===== src/rtl/nandy_pkg.sv =====
// Shared package: state encoding for the bit-serial adder.
package nandy_pkg;

  typedef enum logic [1:0] {
    SERIAL_ADDER_IDLE  = 2'd0,
    SERIAL_ADDER_SHIFT = 2'd1,
    SERIAL_ADDER_DONE  = 2'd2
  } serial_adder_state_t;

endpackage : nandy_pkg


===== src/rtl/serial_adder_fulladder.sv =====
// Fulladder: single-bit full-adder cell used for the per-bit add.
module Fulladder (
  input  logic a,
  input  logic b,
  input  logic cin,
  output logic s,
  output logic cout
);

  // Pure combinational sum/carry of one bit position.
  always_comb begin
    s    = a ^ b ^ cin;
    cout = (a & b) | (cin & (a ^ b));
  end

endmodule : Fulladder


===== src/rtl/serial_adder.sv =====
// serial_adder: LSB-first bit-serial adder built around one Fulladder cell.
// One operand bit pair is added per clock with the carry held in a flop;
// the result is shifted into the sum register from the MSB end.
// Optional macro SERIAL_ADDER_OVERFLOW_EN adds a signed-overflow output.
module serial_adder
  import nandy_pkg::*;
#(
  parameter int WIDTH = 8
) (
  input  logic             clk,
  input  logic             reset,
  input  logic             start,
  input  logic [WIDTH-1:0] inA,
  input  logic [WIDTH-1:0] inB,
  input  logic             inCarry,
  output logic             busy,
  output logic             done,
  output logic [WIDTH-1:0] sum,
  output logic             carry
`ifdef SERIAL_ADDER_OVERFLOW_EN
  ,
  output logic             overflow
`endif
);

  localparam int CNT_W = $clog2(WIDTH);
  localparam logic [CNT_W-1:0] LAST_BIT = CNT_W'(WIDTH - 1);

  serial_adder_state_t state_q, state_d;
  logic [WIDTH-1:0]    opa_q, opa_d;
  logic [WIDTH-1:0]    opb_q, opb_d;
  logic [WIDTH-1:0]    sum_q, sum_d;
  logic                carry_q, carry_d;
  logic [CNT_W-1:0]    count_q, count_d;
`ifdef SERIAL_ADDER_OVERFLOW_EN
  logic                msb_cin_q, msb_cin_d;
`endif

  logic fa_s;
  logic fa_c;

  Fulladder u_fa (
    .a    (opa_q[0]),
    .b    (opb_q[0]),
    .cin  (carry_q),
    .s    (fa_s),
    .cout (fa_c)
  );

  // Next-state and datapath update: load on an accepted start, shift in SHIFT.
  always_comb begin
    // NOTE: every variable gets a default first so no path can infer a latch.
    state_d = state_q;
    opa_d   = opa_q;
    opb_d   = opb_q;
    sum_d   = sum_q;
    carry_d = carry_q;
    count_d = count_q;
`ifdef SERIAL_ADDER_OVERFLOW_EN
    msb_cin_d = msb_cin_q;
`endif

    case (state_q)
      SERIAL_ADDER_IDLE, SERIAL_ADDER_DONE: begin
        if (start) begin
          opa_d   = inA;
          opb_d   = inB;
          carry_d = inCarry;
          count_d = '0;
          state_d = SERIAL_ADDER_SHIFT;
        end else begin
          state_d = SERIAL_ADDER_IDLE;
        end
      end

      SERIAL_ADDER_SHIFT: begin
        sum_d   = {fa_s, sum_q[WIDTH-1:1]};
        opa_d   = {1'b0, opa_q[WIDTH-1:1]};
        opb_d   = {1'b0, opb_q[WIDTH-1:1]};
        carry_d = fa_c;
        if (count_q == LAST_BIT) begin
          // Terminal bit: hold the counter rather than let it wrap.
`ifdef SERIAL_ADDER_OVERFLOW_EN
          msb_cin_d = carry_q;
`endif
          state_d = SERIAL_ADDER_DONE;
        end else begin
          count_d = count_q + CNT_W'(1);
        end
      end

      default: state_d = SERIAL_ADDER_IDLE;
    endcase
  end

  // State and datapath registers with synchronous active-high reset.
  always_ff @(posedge clk) begin
    // NOTE: sequential state uses non-blocking assignments so all flops update together.
    if (reset) begin
      state_q <= SERIAL_ADDER_IDLE;
      opa_q   <= '0;
      opb_q   <= '0;
      sum_q   <= '0;
      carry_q <= 1'b0;
      count_q <= '0;
`ifdef SERIAL_ADDER_OVERFLOW_EN
      msb_cin_q <= 1'b0;
`endif
    end else begin
      state_q <= state_d;
      opa_q   <= opa_d;
      opb_q   <= opb_d;
      sum_q   <= sum_d;
      carry_q <= carry_d;
      count_q <= count_d;
`ifdef SERIAL_ADDER_OVERFLOW_EN
      msb_cin_q <= msb_cin_d;
`endif
    end
  end

  // Outputs are registers or pure decodes of the state register.
  always_comb begin
    busy  = (state_q == SERIAL_ADDER_SHIFT);
    done  = (state_q == SERIAL_ADDER_DONE);
    sum   = sum_q;
    carry = carry_q;
`ifdef SERIAL_ADDER_OVERFLOW_EN
    overflow = msb_cin_q ^ carry_q;
`endif
  end

endmodule : serial_adder


===== config.mk =====
export PLATFORM = asap7
export DESIGN_NAME = serial_adder
export DESIGN_NICKNAME = d
export VERILOG_FILES = /design/src/rtl/nandy_pkg.sv /design/src/rtl/serial_adder_fulladder.sv /design/src/rtl/serial_adder.sv
export SDC_FILE = /design/constraint.sdc
export NUM_CORES = 1
export LEC_CHECK = 0
export ABC_AREA = 1
export BUFFER_PORTS_ARGS = -buffer_cell BUFx4_ASAP7_75t_R
export CORE_UTILIZATION = 35
export CORNER = BC
export DETAILED_ROUTE_END_ITERATION = 8
export HOLD_SLACK_MARGIN = 5.0
export PLACE_DENSITY_LB_ADDON = 0.25
export RECOVER_POWER = 50
export SLEW_MARGIN = 20
export SYNTH_ARGS = -nofsm -noshare
export SYNTH_HDL_FRONTEND = slang
export SYNTH_HIERARCHICAL = 1
export SYNTH_MINIMUM_KEEP_SIZE = 0
export SYNTH_SLANG_ARGS = --single-unit

===== constraint.sdc =====
# times in ps, capacitances in fF
create_clock -name clk -period 170 [get_ports clk]
set_input_delay 42.5 -clock clk [delete_from_list [all_inputs] [get_ports clk]]
set_output_delay 42.5 -clock clk [all_outputs]
set_load 10 [all_outputs]

Word level (Yosys, flattened, before mapping)
Index checks and enable logic that the tools add are counted.
{"block": "totals", "regBits": 30, "input_bits": 20, "output_inout_bits": 11, "elab_cells": 35}
{"block": "op_classes", "addsub": 1, "n_eq_ne": 6, "muxes": 12, "bitwise_logic": 5, "n_reduce_logical": 5}
{"op": "$pmux 8 s2", "n": 2}
{"op": "$mux 8", "n": 2}
{"op": "$mux 3", "n": 2}
{"op": "$pmux 3 s2", "n": 1}
{"op": "$ne 2x2->1 const B", "n": 2}
{"op": "$pmux 2 s2", "n": 1}
{"op": "$add 3x1->3 const B", "n": 1}
{"op": "$eq 3x3->1 const B", "n": 1}
{"op": "$reduce_and 3->1", "n": 1}
{"op": "$and 1x1->1", "n": 2}
{"op": "$eq 2x1->1 const B", "n": 1}
{"op": "$eq 2x2->1 const B", "n": 1}
{"op": "$logic_not 2->1", "n": 1}
{"op": "$mux 1", "n": 2}
{"op": "$mux 2", "n": 1}
{"op": "$ne 2x1->1 const B", "n": 1}
{"op": "$pmux 1 s2", "n": 1}
{"op": "$reduce_and 2->1", "n": 1}
{"op": "$reduce_bool 2->1", "n": 1}
{"op": "$reduce_or 2->1", "n": 1}
{"op": "$xor 1x1->1", "n": 2}
{"op": "$or 1x1->1", "n": 1}

Depth between registers and ports, before layout
Gate-level depths: netlist of the first run.
{"block": "logic_depth", "word_depth": 4, "ltp_mapped": 6}

By module
Netlist of the first run, hierarchy kept.
{"mod": "serial_adder", "n_inst": 1, "cells_each": 158, "area_each_um2": 20.514}
{"mod": "Fulladder", "n_inst": 1, "cells_each": 3, "area_each_um2": 0.350}

Least setup slack after synthesis of the first run
Ideal clock, no wire load.
{"block": "synth_path", "path_kind": "register to register", "from": "register carry_q (netlist: carry)", "to": "register sum_q[7] (netlist: sum[7])", "arrival_time_ps": 173.8, "setup_slack_ps": -19.1, "stages_incl_launch_ff": 6, "path_buffers": 0, "period_less_slack_ps": 189.1, "path_cell_list": "DFFHQNx1 > INVx1 > FAx1 > INVx3 > OA21x2 > OA21x2"}
{"block": "synth_via", "elab_chain_cells": 1}
{"element": "start: declaration", "line_no": "serial_adder.sv:33", "text": "logic carry_q, carry_d;"}
{"element": "start signal: assignment", "line_no": "serial_adder.sv:114", "text": "carry_q <= carry_d;"}
{"element": "$xor 1x1->1", "line_no": "serial_adder_fulladder.sv:12", "text": "s = a ^ b ^ cin;"}
{"element": "via fa_s", "line_no": "serial_adder.sv:39", "text": "logic fa_s;"}
{"element": "end signal: assignment", "line_no": "serial_adder.sv:113", "text": "sum_q <= sum_d;"}
{"element": "end: declaration", "line_no": "serial_adder.sv:32", "text": "logic [WIDTH-1:0] sum_q, sum_d;"}
The timed path passes the listed nets, and every way through them passes these cells.
A chain may end at the register's enable or synchronous reset.

Worst setup path after layout of the first run
{"block": "layout_path", "from": "register state_q[0]", "to": "output port done"}
{"block": "layout_via", "elab_chain_cells": 1}
{"element": "start: declaration", "line_no": "serial_adder.sv:29", "text": "serial_adder_state_t state_q, state_d;"}
{"element": "start signal: assignment", "line_no": "serial_adder.sv:110", "text": "state_q <= state_d;"}
{"element": "$eq 2x2->1", "line_no": "serial_adder.sv:125", "text": "done = (state_q == SERIAL_ADDER_DONE);"}
{"element": "end: declaration", "line_no": "serial_adder.sv:17", "text": "output logic done,"}
Every way passes these cells.

==> flow_metrics.py, run 1 <==
metrics = {
    "outcome": {
        "status": "finished, violations left",
        "failed_checks": "setup timing",
    },
    "setup_path": {
        "cp.required_ps": 128,
        "worstSetupPathType": "reg2out",
        "cp-end-kind": "output pin",
        "cp_num_buf_inv": 2,
        "crit_chain": "INVx2 -> NOR2x1 -> BUFx6f",
        "path_max_fanout": 4,
        "critical_path_arrival_ps": 131,
        "cp_top_family": "flip-flops",
        "cp-start-kind": "register",
        "cpMaxStageDelayCell": "DFFHQNx2",
        "cpPeakStageDelay_ps": 54,
    },
    "clock_network": {
        "cts_made_buffers": 5,
        "htreeDepth": 2,
        "cts_buffer_depth": 2,
        "cts_tree": "built",
        "clock-sinks": 30,
        "clk_pin_slew_worst_paths_ps": 24,
        "clk_latency_ps": 37,
        "cts_root_buf": "BUFx2",
    },
    "final_layout": {
        "diodes": 0,
        "fin_util": 0.473,
        "layout_commonest_cell": "INVx1",
        "final_nets": 227,
        "multi_input_area_um2": 9.84,
        "area_delta_synth_final_pct": 31.4,
        "mostFrequentLayoutCells": "30 x INVx1, 29 x DFFHQNx1, 28 x BUFx4",
        "drive_above_1_share": 0.415,
        "seq_area_um2": 8.76,
        "fillerInstances": 301,
        "fin_cells": 263,
    },
    "route": {
        "routed_wirelength_um": 364,
        "final_antenna_net_count": 0,
        "dr.pass1.iters": 2,
        "drt-initial-drc-count": 15,
        "viasPerCell": 5.39,
        "drcViolationCount": 0,
        "wire_per_inst_um": 1.38,
        "num_vias": 1417,
    },
    "timing": {
        "setup-violations-final": 1,
        "period_share": 1.02,
        "rsz0062_at_grt": "true",
        "setup_slack_ps": -3.26,
        "finalSetupTns_ps": -3.26,
        "hold_violations": 0,
        "min_period_ps": 173,
        "maxSlewHeadroom": 0.791,
        "drv_slew": 0,
        "tightestPinTransition_ps": 66.8,
        "fmax_mhz": 5770,
        "fin_skew_ps": 3.18,
    },
    "floorplan": {
        "die_x_um": 9.72,
        "io_pins": 31,
        "rows": 28,
        "start_util": 0.360,
        "die_h_um": 9.72,
        "die_area_um2": 94.5,
        "core_um2": 58.0,
    },
    "synthesis": {
        "synthAdderAreaFrac": 0.00978,
        "synth_cells": 161,
        "synth.avg_cell_area_um2": 0.130,
        "synth-compound-area-share": 0.313,
        "ys_ff_latch": 30,
        "ys_types": 20,
        "synthXorXnorAreaFrac": 0.00769,
        "yosysWarnings": 33,
        "syn_area_um2": 20.9,
        "synth-seq-area-share": 0.419,
        "synth_comb_area_leader": "compound AO/OA/AOI/OAI gates",
        "syn_nets": 182,
        "yosys.area_share.simple": 0.141,
    },
    "placement": {
        "numPortBuffers": 30,
        "placedCellCount": 247,
        "post-dp-hpwl_um": 279,
        "pre_cts_ws_ps": 8.11,
        "place_congestion": 0.496,
    },
    "global_routing": {
        "grt_pass1_vias": 1439,
        "grt_max_degree": 19,
        "grt.overflow.total": 0,
        "grt_pass1_wl_um": 628,
        "track_usage": 0.0513,
    },
    "power": {
        "p_leak_nw": 16.7,
        "ir_worst_vdd_mv": 4.85,
        "power_density_nw_per_um2": 26600,
    },
    "worst_hold_path": {
        "hp-class": "in2reg",
    },
    "run": {
        "cap_violations": 0,
    },
}
[cells in the mapped netlist]
cell | n | area share
AND3x1 | 3 | 0.013
INVx2 | 1 | 0.0028
AND2x2 | 3 | 0.013
BUFx3 | 1 | 0.0042
DFFHQNx1 | 30 | 0.42
NOR2x2 | 2 | 0.014
BUFx2 | 5 | 0.017
INVx3 | 3 | 0.010
OA21x2 | 18 | 0.088
OAI21x1 | 1 | 0.0056
AOI22x1 | 15 | 0.10
AOI21x1 | 19 | 0.11
NAND2x1 | 18 | 0.075
FAx1 | 1 | 0.0098
INVx1 | 32 | 0.067
NAND2x2 | 2 | 0.014
BUFx6f | 1 | 0.0070
AO21x1 | 2 | 0.0084
NOR2x1 | 3 | 0.013
XOR2x2 | 1 | 0.0077
[cell type report]
cell class              count  share of cell area
flip-flops and latches     30               0.320
well taps                  56              0.0596
clock inverters             1             0.00266
inverters                  36              0.0622
multi-input cells          88               0.359
clock buffers               7              0.0303
repair buffers             45               0.166
[power breakdown]
part	total, mW	switching, mW	internal [mW]
registers	0.303	0.00919	0.294
clock network	0.219	0.0976	0.122
logic	0.206	0.119	0.0873
[worst reg2reg max path, stage delays in order, from the launching register on]
cell and delay, ps:
DFFHQNx2 52, NOR2x2 14, BUFx3 18, BUFx2 30
AOI21x1 22, NAND2x1 10, AOI21x1 10
[cells by family (layout without fill, tap and decap cells)]
family	count (synthesis)	after routing
xor+xnor	1	1
compound gates	55	55
simple gates	31	31
flops	30	30
fa+ha+maj	1	1
buf+inv	43	89
[per-stage QoR]
stage | hold slack (ps) | total power, mW | area (um^2)
after floorplan | 44.8 | 0.460 | 20.9
after global placement | 46.3 | 0.508 | 25.7
after detailed placement | 46.2 | 0.509 | 25.7
after CTS | 20.4 | 0.726 | 27.0
after global routing | 19.1 | 0.749 | 27.4
final | 21.3 | 0.728 | 27.4
[flip-flops by register name, indices dropped and copies added, names as in the netlist]
signal / cells
opa_q: 8
sum: 8
count_q: 3
opb_q: 8
carry: 1
state_q: 2
[metal layers]
metal	routed length (um)	vias to the layer above	global-route usage
M1	-	600	-
M2	145	744	0.106
M3	178	49	0.0977
M4	21	24	0.0257
M5	17	0	0.0211
M6	0	0	0
M7	0	-	0
[worst paths after layout]
path                   start         end  slack [ps]  cells after the start
setup / recovery  state_q[0]        done          -3                      3
hold / removal        inB[5]    opb_q[5]          21                      3
setup reg to reg  state_q[0]  count_q[1]           6                      6
hold reg to reg     opa_q[3]    opa_q[2]          46                      3
[repair_timing]
| action | CTS | global route |
|---|---|---|
| setup buffers | 4 | 4 |
| gates resized for setup | 5 | 1 |
| setup endpoints to repair | 2 | 13 |
| pin swaps | 1 | 2 |
| hold endpoints to repair | 0 | 0 |
| hold buffers | 0 | 0 |
(Power assumes the default switching activity.)
==> run 2, diff against run 1 <==
- REMOVE_ABC_BUFFERS: unset -> 1
==> flow_metrics.py, run 2 (same netlist as run 1, synthesis figures left out) <==
metrics = {
    "setup_path": {
        "crit_end": "busy",
        "path_max_fanout": 3,
        "critical_path_arrival_ps": 129,
        "ff2ff_setup_slack_ps": 0.8,
        "cp-start-kind": "register",
        "cp.required_ps": 128,
        "rr_worst_depth": 8,
        "worstSetupPathType": "reg2out",
        "critPathLaunch": "state_q[0]",
        "cp-end-kind": "output pin",
        "r2r_start": "state_q[0]",
        "crit-reg2reg-capture": "opb_q[0]",
    },
    "power": {
        "ir_worst_vdd_mv": 4.05,
        "p_leak_nw": 17.8,
        "power_density_nw_per_um2": 25300,
    },
    "clock_network": {
        "cts_buffer_depth": 2,
        "htreeDepth": 2,
        "cts_hold_buf": 0,
        "cts_root_buf": "BUFx2",
        "cts_tree": "built",
        "clk_pin_slew_worst_paths_ps": 22,
        "clk_latency_ps": 37,
        "cts_made_buffers": 5,
        "clock-sinks": 30,
    },
    "timing": {
        "rsz0062_at_grt": "true",
        "fmax_mhz": 5830,
        "period_share": 1.01,
        "maxSlewHeadroom": 0.778,
        "min_period_ps": 172,
        "setup-violations-final": 1,
        "hold_violations": 0,
        "tightestPinTransition_ps": 71.2,
        "drv_slew": 0,
        "fin_skew_ps": 2.06,
        "setup_slack_ps": -1.52,
        "finalSetupTns_ps": -1.52,
    },
    "floorplan": {
        "die_area_um2": 94.5,
        "rows": 28,
        "die_h_um": 9.72,
        "io_pins": 31,
        "die_x_um": 9.72,
        "start_util": 0.360,
        "core_um2": 58.0,
    },
    "final_layout": {
        "drive_above_1_share": 0.445,
        "design_area_um2": 28.3,
        "layout_commonest_cell": "INVx1",
        "area_delta_synth_final_pct": 35.8,
        "final_nets": 229,
        "mostFrequentLayoutCells": "31 x INVx1, 29 x DFFHQNx1, 28 x BUFx4",
        "diodes": 0,
        "fillerInstances": 309,
        "fin_cells": 265,
    },
    "route": {
        "num_vias": 1457,
        "viasPerCell": 5.50,
        "wl_m2_um": 136,
        "wl_m3_um": 183,
        "drt-initial-drc-count": 34,
        "drcViolationCount": 0,
        "dr.pass1.iters": 2,
        "routed_wirelength_um": 370,
        "final_antenna_net_count": 0,
        "wire_per_inst_um": 1.40,
        "dr_wl_m4_um": 25,
    },
    "run": {
        "cap_violations": 0,
    },
    "placement": {
        "placedCellCount": 245,
        "numPortBuffers": 30,
        "pre_cts_ws_ps": 8.41,
        "place_area_um2": 25.6,
        "post-dp-hpwl_um": 271,
        "place_congestion": 0.507,
    },
    "outcome": {
        "failed_checks": "setup timing",
        "status": "finished, violations left",
    },
    "global_routing": {
        "grt_pass1_vias": 1467,
        "track_usage": 0.0518,
        "grt.overflow.total": 0,
        "grt_pass1_wl_um": 629,
        "grt_max_degree": 23,
    },
    "worst_hold_path": {
        "hp-class": "in2reg",
    },
}
## run 2: cell types whose count changed in the layout (fill, tap and decap cells not counted)
cell / change
BUFx12: -1
BUFx12f: +2
BUFx3: -2
BUFx4f: +1
BUFx6f: +3
INVx1: +1
INVx2: -1
INVx3: -1
NAND2x1: -6
NAND2x2: +6
## run 2: layout make-up
class	count	area, um^2	area share
timing repair buffer	47	5.28	0.186
inverter	36	1.69	0.0597
clock buffer	8	0.787	0.0278
tap	56	1.63	0.0576
sequential	30	8.76	0.309
multi-input combinational	88	10.2	0.360
## run 2: per-stage QoR
step | util | hold WS [ps] | power [mW]
5_1_grt | 0.489 | 20.0 | 0.738
3_3_place_gp | 0.441 | 46.4 | 0.505
4_1_cts | 0.462 | 21.3 | 0.697
6_report | 0.489 | 22.3 | 0.718
2_1_floorplan | - | 37.2 | 0.450
3_5_place_dp | 0.441 | 47.1 | 0.507
## run 2: critical path, cell delays in order (launching register included)
cell      delay [ps]
DFFHQNx2          50
BUFx6f            17
NOR2x2             8
BUFx6f            16
## run 2: what timing repair did
action / CTS / global route
setup endpoints to repair: 2 / 20
setup buffers: 4 / 8
pin swaps: 1 / 2
cloned: 0 / 0
resized for setup: 2 / 17
## run 2: where the power goes
group / total (mW) / switching (mW) / internal (mW)
Combinational: 0.223 / 0.126 / 0.0969
Sequential: 0.302 / 0.00842 / 0.294
Clock: 0.193 / 0.0923 / 0.100
## run 2: layer usage
metal,track usage,vias to the layer above,share of wire
M1,-,604,-
M2,0.103,764,0.37
M3,0.0990,66,0.49
M4,0.0219,23,0.068
M5,0.0299,0,0.065
M6,0,0,0
M7,0,-,0
## run 2: worst min path at each step
stage,endpoint,startpoint,slack [ps],cells after the start
2_1_floorplan,count_q[1],reset,37,1
5_1_grt,opb_q[4],inB[4],20,3
6_report,opa_q[1],inA[1],22,3
3_3_place_gp,sum[0],sum[0],46,2
3_5_place_dp,sum[0],sum[0],47,2
4_1_cts,opb_q[4],inB[4],21,3
==> run 3, diff against run 2 <==
- ABC_AREA: 1 -> unset
- CTS_CLUSTER_DIAMETER: unset -> 5
==> flow_metrics.py, run 3 <==
metrics = {
    "outcome": {
        "status": "finished, violations left",
        "failed_checks": "setup timing",
    },
    "setup_path": {
        "crit_chain": "BUFx3 -> INVx3 -> NAND2x2 -> INVx2 -> BUFx6f",
        "cpMaxStageDelayCell": "DFFHQNx1",
        "cp-end-kind": "output pin",
        "cp-start-kind": "register",
        "cp.required_ps": 128,
        "cp_num_buf_inv": 4,
        "critical_path_arrival_ps": 134,
        "r2r_start": "state_q[0]",
        "cp_top_family": "buffers and inverters",
        "cpPeakStageDelay_ps": 44,
        "path_max_fanout": 2,
        "worstSetupPathType": "reg2out",
        "critPathLaunch": "state_q[0]",
    },
    "clock_network": {
        "clk_pin_slew_worst_paths_ps": 20,
        "clock-sinks": 30,
        "cts_root_buf": "BUFx2",
        "htreeDepth": 2,
        "cts_tree": "built",
        "cts_made_buffers": 5,
        "cts_buffer_depth": 2,
        "clk_latency_ps": 35,
        "cts_hold_buf": 0,
    },
    "timing": {
        "min_period_ps": 177,
        "fmax_mhz": 5650,
        "rsz0062_at_grt": "true",
        "fin_skew_ps": 2.16,
        "drv_slew": 0,
        "maxSlewHeadroom": 0.852,
        "setup_slack_ps": -6.90,
        "period_share": 1.04,
        "tightestPinTransition_ps": 47.5,
        "finalSetupTns_ps": -37.8,
        "setup-violations-final": 17,
        "hold_violations": 0,
    },
    "synthesis": {
        "yosysWarnings": 33,
        "async_flop_share": 0,
        "syn_area_um2": 21.7,
        "ys.flop_type": "DFFHQNx1",
        "synth.top_cell.area_share": 0.402,
        "synth_cells": 167,
        "synth_top_cells_by_area": "DFFHQNx1 40%, OA211x2 13%, OA21x2 9.4%",
        "synth_common_cells": "31 x INVx1, 30 x DFFHQNx1, 25 x OA211x2",
        "synth_top_area_cell": "DFFHQNx1",
        "synth.avg_cell_area_um2": 0.130,
        "ys_types": 24,
        "synth-seq-area-share": 0.402,
        "ys_ff_latch": 30,
        "synth_most_common_cell": "INVx1",
    },
    "final_layout": {
        "fillerInstances": 318,
        "area_delta_synth_final_pct": 23.6,
        "diodes": 0,
        "fin_cells": 256,
        "fin_util": 0.454,
        "design_area_um2": 26.9,
        "mostFrequentLayoutCells": "30 x INVx1, 30 x DFFHQNx1, 28 x BUFx4",
        "final_nets": 222,
        "drive_above_1_share": 0.520,
    },
    "route": {
        "wl_m3_um": 186,
        "wl_m2_um": 166,
        "viasPerCell": 6.30,
        "dr_wl_m4_um": 42,
        "dr.pass1.iters": 3,
        "final_antenna_net_count": 0,
        "drt-initial-drc-count": 22,
        "drcViolationCount": 0,
        "routed_wirelength_um": 407,
        "num_vias": 1614,
        "wire_per_inst_um": 1.59,
    },
    "placement": {
        "placedCellCount": 247,
        "numPortBuffers": 30,
        "place_congestion": 0.490,
        "place_area_um2": 26.0,
        "post-dp-hpwl_um": 279,
    },
    "floorplan": {
        "die_x_um": 9.88,
        "rows": 28,
        "core_um2": 59.2,
        "die_area_um2": 97.6,
        "start_util": 0.367,
        "die_h_um": 9.88,
        "io_pins": 31,
    },
    "power": {
        "p_sw_frac": 0.293,
        "intPower_mw": 0.425,
        "switchingPower_mw": 0.177,
        "ir_worst_vdd_mv": 3.82,
        "seqPwrFrac": 0.493,
        "power_density_nw_per_um2": 22400,
        "p_leak_nw": 16.9,
        "clkPwrFrac": 0.231,
        "combPwrFrac": 0.276,
    },
    "global_routing": {
        "grt_pass1_vias": 1526,
        "grt_max_degree": 29,
        "track_usage": 0.0525,
        "grt.overflow.total": 0,
        "grt_pass1_wl_um": 670,
    },
    "run": {
        "cap_violations": 0,
    },
    "worst_hold_path": {
        "worstHoldStart": "reset",
        "hp-class": "in2reg",
    },
}
## run 3: cell types whose count changed in the layout (fill, tap and decap cells not counted), moves of 3 or more
cell,delta
AOI22x1,-15
AOI21x1,-17
OA31x2,+3
AO21x1,+7
OA211x2,+25
AO32x1,+14
BUFx6f,-3
NAND2x1,-12
NAND2x2,-6
## run 3: cells by family after synthesis
family,count (synthesis),share of synthesized area
compound gates,74,0.391
buf+inv,48,0.131
flops,30,0.402
simple gates,14,0.0664
fa+ha+maj,1,0.00939
## run 3: worst paths after layout
check,endpoint,slack [ps],depth (start not counted)
hold / removal,count_q[2],16,2
hold reg to reg,state_q[1],46,1
setup reg to reg,opa_q[2],-4,5
setup / recovery,busy,-7,5
## run 3: per-stage QoR
step	power [mW]	hold slack (ps)	worst slack, ps
after floorplan	0.425	37.2	-78.0
after global placement	0.469	44.9	16.1
after detailed placement	0.471	45.8	15.5
after CTS	0.606	15.5	-7.80
after global routing	0.619	14.3	-13.2
final	0.602	16.0	-6.90
## run 3: routing by layer
metal,vias to the layer above,GRT usage,part of all wire
M7,-,0,0
M5,0,0.0146,0.027
M1,659,-,-
M3,109,0.0975,0.46
M4,17,0.0240,0.10
M2,829,0.120,0.41
M6,0,0,0
## run 3: layout make-up
cell class	count	area, um^2	share of cell area
Tap cell	56	1.63	0.0608
Clock buffer	6	0.481	0.0179
Multi-Input combinational cell	89	10.2	0.380
Sequential cell	30	8.75	0.326
Timing Repair Buffer	41	4.21	0.157
Inverter	34	1.59	0.0591
## run 3: power groups by stage
stage | registers (mW) | logic (mW) | clock network (mW)
after floorplan | 0.312 | 0.113 | 0
after global placement | 0.307 | 0.162 | 0
after detailed placement | 0.308 | 0.163 | 0
after CTS | 0.297 | 0.168 | 0.141
after global routing | 0.297 | 0.173 | 0.149
final | 0.297 | 0.166 | 0.139
## run 3: repair_timing
action / in CTS / in global routing
hold endpoints to repair: 0 / 0
setup endpoints to repair: 2 / 2
resized for setup: 6 / 1
setup buffers: 3 / 0
